### config.mk
export PLATFORM = asap7
export DESIGN_NAME = fpu_alu_arbiter
export DESIGN_NICKNAME = d
export VERILOG_FILES = /design/src/rtl/fpu_alu_arbiter.sv
export SDC_FILE = /design/constraint.sdc
export NUM_CORES = 1
export LEC_CHECK = 0
export BUFFER_PORTS_ARGS = -buffer_cell BUFx2_ASAP7_75t_R
export CAP_MARGIN = 20
export CORE_ASPECT_RATIO = 1.25
export CORE_MARGIN = 2
export CORE_UTILIZATION = 50
export CORNER = TC
export DETAILED_ROUTE_END_ITERATION = 12
export PLACE_DENSITY = 0.72
export SKIP_LAST_GASP = 1
export SYNTH_ARGS = -nofsm -noshare
export SYNTH_HDL_FRONTEND = slang
export SYNTH_SLANG_ARGS = --single-unit
### constraint.sdc
# times in ps, capacitances in fF
create_clock -name clk -period 680 [get_ports clk]
set_clock_uncertainty 20 [all_clocks]
set_input_delay 204 -clock clk [delete_from_list [all_inputs] [get_ports clk]]
set_output_delay 204 -clock clk [all_outputs]
set_load 1 [all_outputs]
### src/rtl/fpu_alu_arbiter.sv
// Two-requester arbiter sharing one signed-mantissa add/subtract ALU (IDLE/EXEC/RESP).
// Define FPU_ALU_ARB_RR_EN for round-robin arbitration; the default is fixed priority (requester 0 wins).

module fpu_big_alu #(
  parameter int WIDTH = 53
) (
  input  logic [WIDTH-1:0] a,
  input  logic             a_sign,
  input  logic [WIDTH-1:0] b,
  input  logic             b_sign,
  input  logic             op,
  output logic [WIDTH:0]   extended_result,
  output logic             result_sign
);

  logic           eff_b_sign;
  logic [WIDTH:0] ext_a;
  logic [WIDTH:0] ext_b;

  assign ext_a = {1'b0, a};
  assign ext_b = {1'b0, b};

  // Subtraction is addition with b's sign flipped; unlike signs reduce to a magnitude compare.
  always_comb begin
    eff_b_sign      = b_sign ^ op;
    extended_result = '0;
    result_sign     = 1'b0;
    if (a_sign == eff_b_sign) begin
      extended_result = ext_a + ext_b;
      result_sign     = a_sign;
    end else if (ext_a >= ext_b) begin
      extended_result = ext_a - ext_b;
      result_sign     = a_sign;
    end else begin
      extended_result = ext_b - ext_a;
      result_sign     = eff_b_sign;
    end
    if (extended_result == '0)
      result_sign = 1'b0;
  end

endmodule

module fpu_alu_arbiter #(
  parameter int WIDTH = 53
) (
  input  logic               clk,
  input  logic               rst,
  input  logic [1:0]         req_valid,
  output logic [1:0]         req_ready,
  input  logic [1:0]         req_op,
  input  logic [2*WIDTH-1:0] req_a,
  input  logic [2*WIDTH-1:0] req_b,
  input  logic [1:0]         req_a_sign,
  input  logic [1:0]         req_b_sign,
  output logic [1:0]         rsp_valid,
  input  logic [1:0]         rsp_ready,
  output logic [WIDTH:0]     rsp_result,
  output logic               rsp_sign,
  output logic               busy
);

  typedef enum logic [1:0] {IDLE, EXEC, RESP} state_t;

  state_t           state;
  logic             owner;
  logic             op_q;
  logic [WIDTH-1:0] a_q;
  logic [WIDTH-1:0] b_q;
  logic             a_sign_q;
  logic             b_sign_q;
  logic [1:0]       grant;
  logic [WIDTH:0]   alu_result;
  logic             alu_sign;

`ifdef FPU_ALU_ARB_RR_EN
  logic last_grant;

  always_comb begin
    grant = '0;
    if (state == IDLE && !rst) begin
      if (req_valid == 2'b11)
        grant = last_grant ? 2'b01 : 2'b10;
      else
        grant = req_valid;
    end
  end

  always_ff @(posedge clk) begin
    if (rst)
      last_grant <= 1'b1;
    else if (grant != '0)
      last_grant <= grant[1];
  end
`else
  always_comb begin
    grant = '0;
    if (state == IDLE && !rst) begin
      if (req_valid[0])
        grant = 2'b01;
      else if (req_valid[1])
        grant = 2'b10;
    end
  end
`endif

  assign req_ready = grant;
  assign busy      = (state != IDLE);

  fpu_big_alu #(.WIDTH(WIDTH)) u_alu (
    .a               (a_q),
    .a_sign          (a_sign_q),
    .b               (b_q),
    .b_sign          (b_sign_q),
    .op              (op_q),
    .extended_result (alu_result),
    .result_sign     (alu_sign)
  );

  always_ff @(posedge clk) begin
    if (rst) begin
      state      <= IDLE;
      owner      <= 1'b0;
      op_q       <= 1'b0;
      a_q        <= '0;
      b_q        <= '0;
      a_sign_q   <= 1'b0;
      b_sign_q   <= 1'b0;
      rsp_valid  <= '0;
      rsp_result <= '0;
      rsp_sign   <= 1'b0;
    end else begin
      case (state)
        IDLE: begin
          if (grant != '0) begin
            owner    <= grant[1];
            op_q     <= grant[1] ? req_op[1]               : req_op[0];
            a_q      <= grant[1] ? req_a[2*WIDTH-1:WIDTH]  : req_a[WIDTH-1:0];
            b_q      <= grant[1] ? req_b[2*WIDTH-1:WIDTH]  : req_b[WIDTH-1:0];
            a_sign_q <= grant[1] ? req_a_sign[1]           : req_a_sign[0];
            b_sign_q <= grant[1] ? req_b_sign[1]           : req_b_sign[0];
            state    <= EXEC;
          end
        end
        EXEC: begin
          rsp_result <= alu_result;
          rsp_sign   <= alu_sign;
          rsp_valid  <= owner ? 2'b10 : 2'b01;
          state      <= RESP;
        end
        RESP: begin
          if (rsp_ready[owner]) begin
            rsp_valid <= '0;
            state     <= IDLE;
          end
        end
        default: state <= IDLE;
      endcase
    end
  end

endmodule
==> qor.csv, run 1 <==
stage,metric,value,unit
run_status,status,"complete, no violations",
clock_network,clk_transition_reported_paths,16,ps
global_routing,global_route_wire_length_before_repair,13.3,mm
setup_path,cpPeakStageDelay,55,ps
clock_network,cts_setup_buffers,0,
clock_network,cts_sinks,169,
setup_path,critical_path.slowest_cell,DFFHQNx1,
drt,detail_route.wl_per_cell,2.98,um
setup_path,critPathArrivalTime,720,ps
drt,first_iter_violations,748,
run,drv_cap,0,
synthesis,yosysWarningCount,1,
final_layout,diodes,0,
synthesis,ys_async_sr_fraction,0,%
drt,vias,26400,
drt,antenna_left,0,
die,die_area,817,um2
setup_path,endpoint_kind,flop,
final_layout,layout.filler_cells,3193,
setup_path,reg2reg_from,b_q[0],
synthesis,yosysSeqAreaShare,16.3,%
sta,final.min_clock_period,665,ps
synthesis,synth_nets,2879,
clock_network,cts_hold_repair.buffers,0,
sta,max_slew_margin,6.10,%
clock_network,clk_latency,94,ps
final_layout,layout.cells.most_common_list,"AND2x2 (316), BUFx2 (283), AO21x1 (281)",
synthesis,synthDominantAreaCellType,DFFHQNx1,
placement,io_buffer_count,283,
final_layout,finish.instance_area,331,um2
pwr,power_density,5850,nW/um2
setup_path,criticalPathCategory,flop to flop,
synthesis,synth_comb_area_leader,compound AO/OA/AOI/OAI gates,
hold_path,hold-path-cell-count,2,
sta,setup_violations,0,
synthesis,yosys.area_share.adder,3.33,%
setup_path,reg2reg_depth,16,
sta,hold_viol_final,0,
sta,grt_setup_unrepaired,no,
placement,place_congestion,0.681,
synthesis,synthesis.instances,2652,
global_routing,vias_in_the_first_global_route,23500,
die,die_width,26.0,um
setup_path,ff2ff_setup_slack,15,ps
die,core.rowCount,101,
hold_path,timing.hold.worst.start,rsp_valid[1],
synthesis,postSynthAreaPerCell,0.114,um2
final_layout,fin_nets,3062,
synthesis,ys_ff_latch,169,
final_layout,final_cell_count_no_fill,3050,
die,io-pin-count,284,
placement,dp_cells,3018,
synthesis,post_synth_and_or_nand_nor_area_fraction,29.0,%
clock_network,cts.path.max_buffers,2,
synthesis,post_synth_xor_area_fraction,7.77,%
final_layout,final_layout_size_suffix_gt1_share,51.3,%
setup_path,worst_path_dominant_cell_family,simple AND/OR/NAND/NOR gates,
clock_network,post_cts.resized_instances,0,
final_layout,layout_commonest_cell,AND2x2,
pwr,power.static_leakage,291,nW
pwr,power,1.93,mW
clock_network,cts-buffers-inserted,17,
synthesis,synth_cell_types,44,
drt,wl,9.10,mm
die,coreArea,596,um2
placement,dp_hpwl,7.50,mm
clock_network,tritoncts,done,
sta,share_of_the_cycle_needed_by_the_critical_path_after_routing,97.8,%
synthesis,yosys-top-cells-area,"DFFHQNx1 (16%), AND2x2 (9.2%), OA211x2 (8.3%)",
die,die_height,31.5,um
setup_path,crit_chain,INVx1 > AND2x2 > FAx1 > MAJx2 > OA211x2 > OR2x2 > AO221x1 > OAI21x1 > AND3x1 > BUFx3 > AOI221x1 > OA211x2 > OR4x1 > OR5x1 > OR5x1 > AND3x2,
global_routing,grt_util_all_layers,12.7,%
drt,post-route-drc-count,0,
synthesis,synth_area,302,um2
sta,transition_at_the_pin_with_the_smallest_max_transition_slack,300,ps
drt,number_of_search_and_repair_iterations_in_the_first_detailed_routing_pass,6,
setup_path,critical_path.max_fanout,27,
setup_path,timing.critical_path.buf_inv,2,
setup_path,worst-endpoint-required,735,ps
global_routing,maximum_number_of_pins_on_one_net_before_global_route_repair,110,
sta,final_max_slew_viol_count,0,
sta,timing.fmax,1500,MHz
synthesis,synthDominantCellAreaShare,16.3,%
sta,setup_total_negative_slack,0,ps
drt,vias_per_cell,8.67,
synthesis,compound_gate_portion_of_the_synthesized_area,35.7,%
global_routing,gr-total-overflow,0,
final_layout,fin_util,55.5,%
clock_network,clock_tree.htree_level_count,4,
clock_network,clock-root-buffer,BUFx8,
pwr,worst_ir_drop_vdd,3.76,mV
synthesis,synth-main-ff-cell,DFFHQNx1,
setup_path,critPathLaunchType,flop,
setup_path,critical_path.reg2reg.endpoint,rsp_sign,
placement,dpl-instance-area,321,um2
final_layout,synthToLayoutAreaGrowth,9.62,%
hold_path,worst_hold_path_type,flop to flop,
hold_path,hold_end,rsp_valid[1],
die,initial_utilization,50.6,%
==> worst max path at each step <==
stage / depth (start not counted) / from / slack [ps] / endpoint
floorplan: 16 / b_q[1] / 53 / rsp_sign
CTS: 16 / b_q[0] / 28 / rsp_sign
global placement: 16 / b_q[0] / 46 / rsp_sign
detailed placement: 16 / b_q[0] / 37 / rsp_sign
finish: 16 / b_q[0] / 15 / rsp_sign
global route: 16 / b_q[0] / 3 / rsp_sign
==> metrics by stage <==
stage	hold slack, ps	worst slack, ps
final	51.1	15.2
after global routing	54.4	2.79
after CTS	50.7	28.4
after detailed placement	51.3	36.8
after global placement	49.2	45.6
after floorplan	46.9	52.7
==> sequential cells by signal (all words and copies together), names as in the netlist <==
name / cells
b_sign_q: 1
rsp_result: 54
rsp_valid: 2
state: 2
a_sign_q: 1
a_q: 53
op_q: 1
rsp_sign: 1
owner: 1
b_q: 53
==> cell usage after synthesis (62+ instances only) <==
master and n:
AND2x2 316, AND3x1 62, AO21x1 281, AO221x1 62
BUFx2 197, DFFHQNx1 169, INVx1 185, MAJx2 72
NAND2x1 227, OA211x2 214, OA21x2 111, OR2x2 122
XNOR2x2 101
==> logic make-up after synthesis <==
family	count (synthesis)
flops	169
xor+xnor	146
fa+ha+maj	75
buf+inv	393
simple gates	958
compound gates	911
==> where the power goes <==
part | leakage [nW] | total (mW) | internal, mW | switching, mW
clock network | 11.8 | 0.362 | 0.202 | 0.160
logic | 241 | 1.20 | 0.567 | 0.629
registers | 38.0 | 0.375 | 0.343 | 0.0316
total | 291 | 1.93 | 1.11 | 0.821
==> worst reg2reg max path: cells and delay by family (launching register included) <==
family	cells	stage delay, ps
simple gates	7	241
buf+inv	2	65
flops	1	55
compound gates	5	206
fa+ha+maj	2	67
==> final cells by class <==
type	count	area, um2	area share (%)
inverter	185	8.15	2.46
sequential	169	49.3	14.9
clock inverter	13	4.11	1.24
tap	202	5.89	1.78
clock buffer	19	5.86	1.77
multi-input combinational	2090	229	69.2
timing repair buffer	372	28.6	8.66
==> per-layer routing <==
layer | share of wire (%) | wire [um] | vias to the layer above | GRT usage, %
M1 | - | - | 9844 | -
M2 | 34 | 3110 | 14200 | 26.8
M3 | 49 | 4460 | 2069 | 26.4
M4 | 11 | 966 | 336 | 3.28
M5 | 6.0 | 550 | 2 | 5.22
M6 | 0.022 | 2 | 0 | 0
M7 | 0 | 0 | - | 0
(Power assumes the default switching activity.)
==> run 2: changes to the inputs <==
--- a/config.mk
+++ b/config.mk
@@ -7,8 +7,8 @@
 export LEC_CHECK = 0
 export BUFFER_PORTS_ARGS = -buffer_cell BUFx2_ASAP7_75t_R
 export CAP_MARGIN = 20
-export CORE_ASPECT_RATIO = 1.25
-export CORE_MARGIN = 2
+export CORE_ASPECT_RATIO = 1.2
+export CORE_MARGIN = 1.2
 export CORE_UTILIZATION = 50
 export CORNER = TC
 export DETAILED_ROUTE_END_ITERATION = 12
==> run 2 against run 1 <==
  * Via count is 0.68% lower
  * Final area grew 0.10%
  * Die area is 11% lower
  * Largest power group unchanged
  * Largest cell class unchanged
  * Non-clock buffer count grew 10
  * Setup slack improved by 0.33 ps
  * Critical path depth is 1 lower
  * Combinational power about the same
  * Global-route usage grew 1.1 points
  * Count of clock-buffer cells in the layout up 2
==> qor.csv, run 2 (synthesized netlist as in run 1, its figures left out) <==
stage,metric,value,unit
drt,wl_m2,3.00,mm
sta,share_of_the_cycle_needed_by_the_critical_path_after_routing,97.7,%
sta,hold_viol_final,0,
run,drv_cap,0,
final_layout,synthToLayoutAreaGrowth,9.73,%
drt,detail_route.wl_per_cell,2.83,um
die,initial_utilization,50.5,%
clock_network,clock-root-buffer,BUFx8,
hold_path,worst_hold_path_type,flop to flop,
clock_network,cts_setup_buffers,0,
drt,first_iter_violations,692,
final_layout,layout.filler_cells,3132,
clock_network,cts_hold_repair.buffers,0,
drt,antenna_left,0,
die,core.rowCount,99,
global_routing,vias_in_the_first_global_route,23200,
sta,setup_violations,0,
sta,setup_total_negative_slack,0,ps
run_status,status,"complete, no violations",
die,die_area,728,um2
setup_path,critical_path.max_fanout,21,
setup_path,critPathLaunchType,flop,
placement,dpl-instance-area,322,um2
setup_path,critPathArrivalTime,721,ps
final_layout,fin_util,55.4,%
final_layout,layout_commonest_cell,AND2x2,
sta,final_max_slew_viol_count,0,
sta,timing.fmax,1500,MHz
final_layout,layout_top_registers,"rsp_result (54), a_q (53), b_q (53)",
clock_network,cts_sinks,169,
final_layout,top_register,rsp_result,
clock_network,clk_latency,88,ps
clock_network,tritoncts,done,
final_layout,layout.cells.most_common_list,"AND2x2 (316), BUFx2 (283), AO21x1 (281)",
placement,io_buffer_count,283,
clock_network,clock_tree.htree_level_count,4,
drt,vias,26300,
pwr,power.static_leakage,294,nW
pwr,worst_ir_drop_vdd,2.76,mV
die,die_width,24.8,um
final_layout,final_layout_size_suffix_gt1_share,51.5,%
clock_network,post_cts.resized_instances,0,
sta,max_slew_margin,13.0,%
final_layout,finish.instance_area,331,um2
drt,vias_per_cell,8.59,
clock_network,clk_transition_reported_paths,16,ps
drt,m4WireLength,1.05,mm
sta,grt_setup_unrepaired,no,
placement,place_congestion,0.657,
clock_network,cts.path.max_buffers,2,
global_routing,maximum_number_of_pins_on_one_net_before_global_route_repair,112,
global_routing,gr-total-overflow,0,
setup_path,worst-endpoint-required,736,ps
drt,wl,8.64,mm
final_layout,fin_nets,3072,
setup_path,endpoint_kind,flop,
drt,m3_wirelength,4.11,mm
sta,transition_at_the_pin_with_the_smallest_max_transition_slack,278,ps
global_routing,global_route_wire_length_before_repair,12.8,mm
clock_network,cts-buffers-inserted,17,
placement,dp_hpwl,7.10,mm
final_layout,diodes,0,
drt,post-route-drc-count,0,
sta,worst_hold_slack,50.4,ps
die,io-pin-count,284,
sta,final.min_clock_period,664,ps
global_routing,grt_util_all_layers,13.8,%
drt,number_of_search_and_repair_iterations_in_the_first_detailed_routing_pass,4,
final_layout,largest_register_ffs,54,
pwr,power_density,5880,nW/um2
die,coreArea,598,um2
die,die_height,29.3,um
setup_path,criticalPathCategory,flop to flop,
==> run 2: cell count changes in the layout (fill, tap and decap cells not counted), sizes merged <==
cell / change
BUF: +12
CKINVDC: -5
INV: +3
==> run 2: worst paths after layout <==
kind / start / slack, ps / endpoint / cells past startpoint
max reg2reg: a_q[0] / 16 / rsp_sign / 15
max: a_q[0] / 16 / rsp_sign / 15
min reg2reg: rsp_valid[1] / 50 / rsp_valid[1] / 2
min: rsp_valid[1] / 50 / rsp_valid[1] / 2
==> run 2: cell type report <==
type / instances / area, um2 / share of cell area, %
sequential: 169 / 49.3 / 14.9
clock buffer: 21 / 6.74 / 2.03
tap: 198 / 5.77 / 1.74
inverter: 185 / 8.15 / 2.46
clock inverter: 11 / 2.64 / 0.797
multi-input combinational: 2090 / 229 / 69.1
timing repair buffer: 382 / 29.7 / 8.97
==> run 2: through the flow <==
step / power (mW) / worst slack, ps / cells
finish: 1.95 / 15.5 / 3056
detailed placement: 1.55 / 33.4 / 3024
floorplan: 1.37 / 52.7 / 2652
CTS: 1.93 / 22.2 / 3056
global route: 1.99 / 6.46 / 3056
global placement: 1.54 / 36.9 / 3024
==> run 2: layer usage <==
layer | global-route usage [%] | share of wire [%]
M2 | 31.0 | 35
M7 | 0.00763 | 0
M3 | 27.5 | 48
M4 | 3.79 | 12
M6 | 0.00844 | 0.15
M5 | 5.04 | 5.4
==> run 2: worst max-delay path, cell delays in order (launching register included) <==
cell,delay [ps]
DFFHQNx1,70
AND2x2,36
FAx1,33
MAJx2,38
OA211x2,29
OR2x2,22
AO221x1,41
OAI21x1,18
AND3x1,57
BUFx6f,46
OA211x2,38
OR5x1,47
OR5x1,46
OR5x1,46
OR5x1,40
AND3x2,20
==> run 2: where the power goes <==
part	internal (mW)	switching (mW)
Clock	0.227	0.155
Combinational	0.570	0.621
Sequential	0.344	0.0290
Total	1.14	0.805
==> run 3: changes to the inputs <==
--- a/config.mk
+++ b/config.mk
@@ -12,6 +12,7 @@
 export CORE_UTILIZATION = 50
 export CORNER = TC
 export DETAILED_ROUTE_END_ITERATION = 12
+export MAX_ROUTING_LAYER = M5
 export PLACE_DENSITY = 0.72
 export SKIP_LAST_GASP = 1
 export SYNTH_ARGS = -nofsm -noshare
==> run 3 against run 2 <==
  * Setup slack better by 2.1 ps
  * First-iteration DRC count is 18% higher
  * Register-to-register slack better by 2 ps
  * Critical path depth is 2 lower
  * Die area stayed put
  * Via count is 0.75% lower
  * Sequential power hardly changed
  * Largest cell class unchanged
  * Critical path type unchanged
  * Cell count hardly changed
==> qor.csv, run 3 (synthesized netlist as in run 1, its figures left out) <==
stage,metric,value,unit
final_layout,layout.cells.most_common_list,"AND2x2 (316), BUFx2 (284), AO21x1 (281)",
pwr,power.switching_fraction,41.5,%
global_routing,vias_in_the_first_global_route,23100,
drt,post-route-drc-count,0,
die,core.rowCount,99,
placement,place_congestion,0.761,
run_status,status,"complete, no violations",
global_routing,grt_util_all_layers,17.8,%
placement,dp_hpwl,7.07,mm
die,die_height,29.3,um
sta,share_of_the_cycle_needed_by_the_critical_path_after_routing,97.4,%
pwr,worst_ir_drop_vdd,3.11,mV
die,initial_utilization,50.5,%
clock_network,clk_transition_reported_paths,16,ps
pwr,power_density,5790,nW/um2
drt,m4WireLength,1.01,mm
setup_path,critPathLaunchType,flop,
sta,max_slew_margin,18.5,%
run,drv_cap,0,
drt,detail_route.wl_per_cell,2.81,um
pwr,switchingPower,0.795,mW
clock_network,cts_setup_buffers,0,
setup_path,critical_path.max_fanout,21,
setup_path,reg2reg_from,b_q[16],
final_layout,fin_nets,3074,
die,die_area,728,um2
final_layout,layout_commonest_cell,AND2x2,
drt,routed.top_layer,M5,
setup_path,critPathArrivalTime,719,ps
clock_network,cts_sinks,169,
drt,wl_m2,3.06,mm
sta,hold_viol_final,0,
clock_network,clk_latency,91,ps
drt,vias,26100,
clock_network,tritoncts,done,
sta,transition_at_the_pin_with_the_smallest_max_transition_slack,261,ps
die,io-pin-count,284,
final_layout,final_layout_size_suffix_gt1_share,51.5,%
drt,number_of_search_and_repair_iterations_in_the_first_detailed_routing_pass,5,
sta,final_max_slew_viol_count,0,
clock_network,cts-buffers-inserted,17,
final_layout,largest_register_ffs,54,
hold_path,hold-path-cell-count,2,
setup_path,criticalPathCategory,flop to flop,
hold_path,timing.hold.worst.start,rsp_valid[0],
placement,io_buffer_count,283,
final_layout,ff_latch_area,49.3,um2
final_layout,layout_top_registers,"rsp_result (54), a_q (53), b_q (53)",
drt,m3_wirelength,4.17,mm
die,coreArea,598,um2
final_layout,diodes,0,
final_layout,multi_input_comb_area,229,um2
sta,worst_hold_slack,50.9,ps
pwr,p_clk_share,18.1,%
drt,first_iter_violations,815,
setup_path,endpoint_kind,flop,
clock_network,clock-root-buffer,BUFx8,
pwr,power_frac_seq,19.4,%
clock_network,clock_tree.htree_level_count,4,
hold_path,hold_end,rsp_valid[0],
die,die_width,24.8,um
pwr,p_comb_share,62.4,%
drt,antenna_left,0,
clock_network,cts_hold_repair.buffers,0,
setup_path,reg2reg_depth,13,
global_routing,maximum_number_of_pins_on_one_net_before_global_route_repair,111,
sta,grt_setup_unrepaired,no,
final_layout,layout.filler_cells,3183,
setup_path,ff2ff_setup_slack,18,ps
sta,setup_violations,0,
sta,timing.fmax,1510,MHz
drt,wl,8.60,mm
final_layout,synthToLayoutAreaGrowth,9.53,%
drt,vias_per_cell,8.53,
global_routing,gr-total-overflow,0,
pwr,cellInternalPower,1.12,mW
final_layout,top_register,rsp_result,
pwr,power.static_leakage,292,nW
sta,final.min_clock_period,662,ps
hold_path,worst_hold_path_type,flop to flop,
setup_path,worst-endpoint-required,737,ps
global_routing,global_route_wire_length_before_repair,12.7,mm
sta,setup_total_negative_slack,0,ps
setup_path,critical_path.reg2reg.endpoint,rsp_sign,
clock_network,cts.path.max_buffers,2,
run 3: cell types whose count changed in the layout (fill, tap and decap cells not counted), sizes merged:
cell  previous run  this run
BUF            403       405
INV            190       189
run 3: critical path: stages, from the launching register on:
cell and delay (ps):
DFFHQNx1 77, XNOR2x2 53, AND4x1 54, AND4x1 36
AO221x1 40, OAI21x1 18, AND3x1 58, BUFx6f 46
OA211x2 37, OR5x1 46, OR5x1 47, OR5x1 46
OR5x1 40, AND3x2 20
run 3: per-layer routing:
metal | track usage [%] | vias up
M1 | - | 9866
M2 | 30.7 | 13900
M3 | 28.0 | 1980
M4 | 3.81 | 304
M5 | 4.02 | 0
M6 | - | 0
M7 | - | -
run 3: worst max path at each step:
stage,startpoint,end,slack [ps],depth (start not counted)
detailed placement,b_q[0],rsp_sign,28,16
floorplan,b_q[1],rsp_sign,53,16
CTS,b_q[0],rsp_sign,17,16
global placement,b_q[0],rsp_sign,33,16
finish,b_q[16],rsp_sign,18,13
global route,b_q[0],rsp_sign,9,16
run 3: area by class of cell:
class / instances / area share (%)
Clock buffer: 21 / 1.88
Clock inverter: 10 / 0.719
Inverter: 185 / 2.47
Multi-Input combinational cell: 2090 / 69.2
Sequential cell: 169 / 14.9
Tap cell: 198 / 1.75
Timing Repair Buffer: 384 / 9.04
run 3: timing repair:
action / in CTS / in global routing
hold endpoints to repair: 0 / 0
gates resized for setup: 0 / 1
setup endpoints to repair: 0 / 1
run 3: metrics by stage:
stage	cell area [um2]	worst slack, ps	util [%]	instances	power (mW)
5_1_grt	330	9.36	55.3	3057	1.96
6_report	330	17.6	55.3	3057	1.91
2_1_floorplan	302	52.7	-	2652	1.37
3_5_place_dp	322	27.9	53.9	3026	1.55
3_3_place_gp	322	33.0	53.9	3026	1.55
4_1_cts	330	17.0	55.3	3057	1.90
run 3: power groups by stage:
stage / Sequential [mW] / Combinational, mW / Clock, mW
global route: 0.374 / 1.22 / 0.362
floorplan: 0.368 / 1.00 / 0
CTS: 0.373 / 1.17 / 0.351
finish: 0.372 / 1.20 / 0.347
detailed placement: 0.381 / 1.17 / 0
global placement: 0.381 / 1.16 / 0
